--- config.mk ---
export PLATFORM = ihp-sg13g2
export DESIGN_NAME = id_decode_stage
export DESIGN_NICKNAME = d
export VERILOG_FILES = /design/src/rtl/id_decode_stage.sv
export SDC_FILE = /design/constraint.sdc
export NUM_CORES = 2
export LEC_CHECK = 0
export BUFFER_PORTS_ARGS = -buffer_cell sg13g2_buf_2
export CAP_MARGIN = 20
export CORE_MARGIN = 24
export CORE_UTILIZATION = 50
export DETAILED_ROUTE_END_ITERATION = 10
export PLACE_DENSITY = 0.68
export RECOVER_POWER = 50
export SYNTH_ARGS = -nofsm -noshare
export SYNTH_HDL_FRONTEND = slang
export SYNTH_SLANG_ARGS = --single-unit
--- constraint.sdc ---
create_clock -name clk -period 2.3 [get_ports clk]
set_input_delay 0.115 -clock clk [delete_from_list [all_inputs] [get_ports clk]]
set_output_delay 0.115 -clock clk [all_outputs]
set_load 0.02 [all_outputs]
--- src/rtl/id_decode_stage.sv ---
// Instruction-decode stage: IF/ID pipeline register, 32x32 register file
// with same-cycle write-back bypass, main control decoder and load-use
// hazard detection feeding the ID/EX register.
module id_decode_stage #(
    parameter logic [31:0] NOP_INSTR = 32'h0000_0000
) (
    input  logic        clk,
    input  logic        rst,
    input  logic [31:0] in_instr,
    input  logic [31:0] in_pc,
    input  logic        flush,
    input  logic        wb_regwrite,
    input  logic [4:0]  wb_addr,
    input  logic [31:0] wb_data,
    input  logic        ex_memread,
    input  logic [4:0]  ex_rt,
    output logic [9:0]  out_ctl,
    output logic [4:0]  out_rt,
    output logic [4:0]  out_rd,
    output logic [31:0] out_imm,
    output logic [31:0] out_pc,
    output logic [31:0] out_rd1,
    output logic [31:0] out_rd2,
    output logic        stall
);

    typedef enum logic [5:0] {
        OP_RTYPE = 6'b000000,
        OP_LW    = 6'b100011,
        OP_SW    = 6'b101011,
        OP_BEQ   = 6'b000100,
        OP_ADDI  = 6'b001000,
        OP_J     = 6'b000010
    } opcode_e;

    logic [31:0] ifid_instr;
    logic [31:0] ifid_pc;
    logic [31:0] gpr [32];

    logic [5:0]  opcode;
    logic [4:0]  rs;
    logic [4:0]  rt;
    logic [9:0]  ctl;
    logic        uses_rt;

    assign opcode = ifid_instr[31:26];
    assign rs     = ifid_instr[25:21];
    assign rt     = ifid_instr[20:16];

    // IF/ID register: reset and flush squash to NOP, stall holds, else load
    always_ff @(posedge clk) begin
        if (rst || flush) begin
            ifid_instr <= NOP_INSTR;
            ifid_pc    <= '0;
        end else if (!stall) begin
            ifid_instr <= in_instr;
            ifid_pc    <= in_pc;
        end
    end

    // Register file write port; $0 is never written so it always reads zero
    always_ff @(posedge clk) begin
        if (rst) begin
            for (int unsigned i = 0; i < 32; i++) begin
                gpr[i] <= '0;
            end
        end else if (wb_regwrite && (wb_addr != '0)) begin
            gpr[wb_addr] <= wb_data;
        end
    end

    // Read ports with write-back bypass so a same-cycle write is visible
    always_comb begin
        out_rd1 = gpr[rs];
        if (rs == '0) begin
            out_rd1 = '0;
        end else if (wb_regwrite && (wb_addr == rs)) begin
            out_rd1 = wb_data;
        end
        out_rd2 = gpr[rt];
        if (rt == '0) begin
            out_rd2 = '0;
        end else if (wb_regwrite && (wb_addr == rt)) begin
            out_rd2 = wb_data;
        end
    end

    // Main control decoder; uses_rt marks opcodes that read rt as a source
    always_comb begin
        ctl     = '0;
        uses_rt = 1'b0;
        case (opcode_e'(opcode))
            OP_RTYPE: begin
                ctl     = 10'b1_0_10_0_0_0_1_0_0;
                uses_rt = 1'b1;
            end
            OP_LW:   ctl = 10'b0_1_00_0_1_0_1_1_0;
            OP_SW: begin
                ctl     = 10'b0_1_00_0_0_1_0_0_0;
                uses_rt = 1'b1;
            end
            OP_BEQ: begin
                ctl     = 10'b0_0_01_1_0_0_0_0_0;
                uses_rt = 1'b1;
            end
            OP_ADDI: ctl = 10'b0_1_00_0_0_0_1_0_0;
            OP_J:    ctl = 10'b0_0_00_0_0_0_0_0_1;
            default: ctl = '0;
        endcase
    end

    // Load-use hazard: a pending load's destination is a source of this instruction
    always_comb begin
        stall = ex_memread && (ex_rt != '0) &&
                ((ex_rt == rs) || ((ex_rt == rt) && uses_rt));
    end

    // Bubble injection: control zeroed while stalled, data fields pass through
    always_comb begin
        out_ctl = stall ? '0 : ctl;
        out_rt  = rt;
        out_rd  = ifid_instr[15:11];
        out_imm = {{16{ifid_instr[15]}}, ifid_instr[15:0]};
        out_pc  = ifid_pc;
    end

endmodule

==> out/metrics.yaml <==
nNetsFinal: 8826
ys_seq_area_share_pct: 44.4
layout-drive-gt1-share_pct: 11.8
power.share.sequential_pct: 53.7
end_kind: "output pin"
yosys.area.top_type: "dfrbpq_1"
crit-reg2reg-launch: "ifid_instr[26]"
cts_sinks: 1066
track_usage_pct: 14.6
dp.cells: 8319
pwr-share-clk_pct: 38.4
io_buffers: 259
critPathSlowestCell: "a221oi_1"
ys_ff_latch: 1066
htree_levels: 5
drc: 0
drv_slew: 0
fin_cells: 8726
std_cell_rows: 127
violations: "fanout limit, setup timing"
cp_common_cell: "buf_8"
io_pins: 260
syn_area_per_cell_um2: 17.8
swShare_pct: 17.3
die_h_um: 533
first_pass_iters: 5
nWellTaps: 0
syn_area_um2: 118000
arrival_ns: 2.25
drt_first_iter_violations: 4867
use_metal3_pct: 25.4
switchingPower_mw: 8.20
vias: 57400
hp-start: "wb_data[25]"
cp_max_fo: 8
route.metal4.wl_um: 24800
required_ns: 2.18
wl_metal2_um: 151000
clk_pin_slew_worst_paths_ns: 0.03
worstSetupStartpointType: "flip-flop"
hold_viol: 0
combPwrFrac_pct: 7.9
critPathMaxStageDelay_ns: 0.31
grt_use_metal2_pct: 32.4
metal4_usage_pct: 1.09
crit_chain: "buf_1, buf_8, buf_8, buf_16, buf_16, buf_1, buf_2, mux4_1, a221oi_1, and2_1, a21oi_2, buf_8"
cts_made_buffers: 183
rsz0062_at_grt: "yes"
outcome: "finished, violations left"
clk_latency_ns: 0.42
setup_violations: 5
synth_cell_types: 40
dpl.hpwl_um: 261000
initial_core_util_pct: 50.5
relSlewSlack_pct: 62.0
top_usage_layer: "Metal2"
setup.worst_path.class: "flip-flop to output pin"
ys_warn_count: 1
dieArea_um2: 284000
final_util_pct: 61.5
metal3_wirelength_um: 161000
viasPerCell: 6.58
synth_top_flop_cell: "dfrbpq_1"
n_fill_cell: 11500
finalClockSkew_ns: 0.0150
cts_tree: "done"
routed_wl_um: 339000
internal_power_mw: 39.2
worst_pin_slew_ns: 0.953
fp.coreArea_um2: 233000
drt.antenna.violating_nets: 0
wl_per_cell_um: 38.9
timing.final.crit_share_pct: 103
drv_fanout: 2
synth_area_leaders: "dfrbpq_1, mux4_1, o21ai_1, nand2b_1, nand2_1"
power_density_nw_per_um2: 331
leakage_nw: 6590
grt_pass1_wl_um: 471000
synth.top_cell.area_share_pct: 44.4
grt-ovfl-total: 0
place_congestion: 0.603
cts_buffer_depth: 4
max_freq_mhz: 423
syn_inst: 6614
antenna_found_initial: 0
max_cap_violations: 0
grt_max_degree: 17
worst_slack_ns: -0.0616
min_period_ns: 2.36
peakVddDrop_mv: 30.0
area_growth_pct: 21.6
hold_path.class: "input port to flip-flop"
grt_pass1_vias: 54800
cts-root-buf: "buf_16"
die_w_um: 533
[power by group through the flow]
stage	clock [mW]	sequential [mW]	combinational [mW]
after global routing	18.8	25.5	3.92
after floorplan	0	25.6	2.30
after global placement	0	25.6	3.18
final	18.2	25.5	3.76
after detailed placement	0	25.6	3.21
after CTS	18.1	25.4	3.45
[layout make-up]
cell class	instances	area [um^2]	area share, %
Inverter	21	142	0.0989
Multi-Input combinational cell	4723	56000	39.2
Sequential cell	1066	52200	36.5
Clock buffer	190	8620	6.02
Tie cell	1066	7740	5.41
Antenna cell	6	32.7	0.0228
Timing Repair Buffer	1654	18300	12.8
[cell usage in the layout (no fill, tap or decap), types with 5 or more instances in the layout]
cell type	count
nor4_1	15
dfrbpq_1	1056
nand2b_2	5
dlygate4sd3_1	98
xnor2_1	8
xor2_1	12
nand2_2	59
nor2b_2	9
or2_1	11
a221oi_1	91
buf_16	243
o21ai_1	1144
buf_1	962
nor3_2	18
tiehi	1066
nand4_1	10
nand2b_1	1069
antennanp	6
inv_1	14
nor3_1	36
inv_2	5
a21oi_1	82
nand2_1	1114
nor2b_1	35
mux2_1	152
and2_1	19
buf_4	97
dfrbpq_2	10
a21o_1	11
mux4_1	412
or3_1	11
nor4_2	21
buf_2	318
buf_8	126
a21oi_2	90
nor2_2	16
nor2_1	127
nand3_1	23
a22oi_1	102
[routing by layer]
metal   part of all wire (%)  vias to the layer above
Metal1                     -                    27300
Metal4                   7.3                      132
Metal2                    44                    27100
Metal5                  0.80                        -
Metal3                    47                     2887
[sequential cells by signal (all words and copies together) (netlist names), named ones only]
register	cells
gpr	992
ifid_instr	32
out_pc	32
[cells by family after synthesis]
family                    after synthesis  share of synthesized area (%)
buffers and inverters                 824                           8.53
AOI/OAI and AO/OA                    1521                           12.6
DFF                                  1066                           44.4
and+or+nand+nor                      2615                           18.5
muxes                                 567                           15.7
xor gates and xnor gates               20                          0.247
other                                   1                        0.00617
[worst max-delay path: cells and delay by family, from the launching register on]
kind / cells / cell delay, ns
flops: 1 / 0.23
simple gates: 1 / 0.18
compound gates: 2 / 0.43
buf+inv: 8 / 0.75
mux: 1 / 0.25
[what timing repair did]
item	in CTS	in global routing
hold buffers	98	0
hold endpoints to repair	227	0
resized for setup	285	333
pin swaps	50	122
setup buffers	37	85
setup endpoints to repair	70	70
[through the flow]
stage	power (mW)	worst slack [ns]	hold slack, ns	instance area, um^2	TNS [ns]
floorplan	27.9	0.826	0.225	125000	0
global placement	28.8	0.0126	0.282	128000	0
detailed placement	28.9	-0.00803	0.285	128000	-0.00803
CTS	47.0	-0.146	0.00445	140000	-0.873
global route	48.2	-0.244	0.0306	143000	-3.50
finish	47.4	-0.0616	0.121	143000	-0.200
[final timing paths]
path,endpoint,slack [ns],cells after the start
worst max-delay path,out_rd1[10],-0.06,12
worst min-delay path,gpr[31][25],0.12,4
worst max register to register,ifid_instr[18],0.27,10
worst min register to register,ifid_instr[7],0.29,2
[synth_stat cells (8+ instances only)]
cell / n
nand2_2: 50
and2_1: 22
buf_4: 183
mux4_1: 412
nor2_1: 142
buf_1: 335
buf_2: 142
a21o_1: 12
a21oi_2: 50
nor3_1: 53
a22oi_1: 102
a21oi_1: 122
mux2_1: 155
nand3_1: 23
o21ai_1: 1144
or2_1: 13
dfrbpq_1: 1066
nand4_1: 10
nand2b_1: 1074
nor2b_1: 43
nand2_1: 1123
xnor2_1: 8
a221oi_1: 91
nor4_1: 33
or3_1: 11
xor2_1: 12
inv_1: 18
buf_8: 136
(Power assumes the default switching activity.)
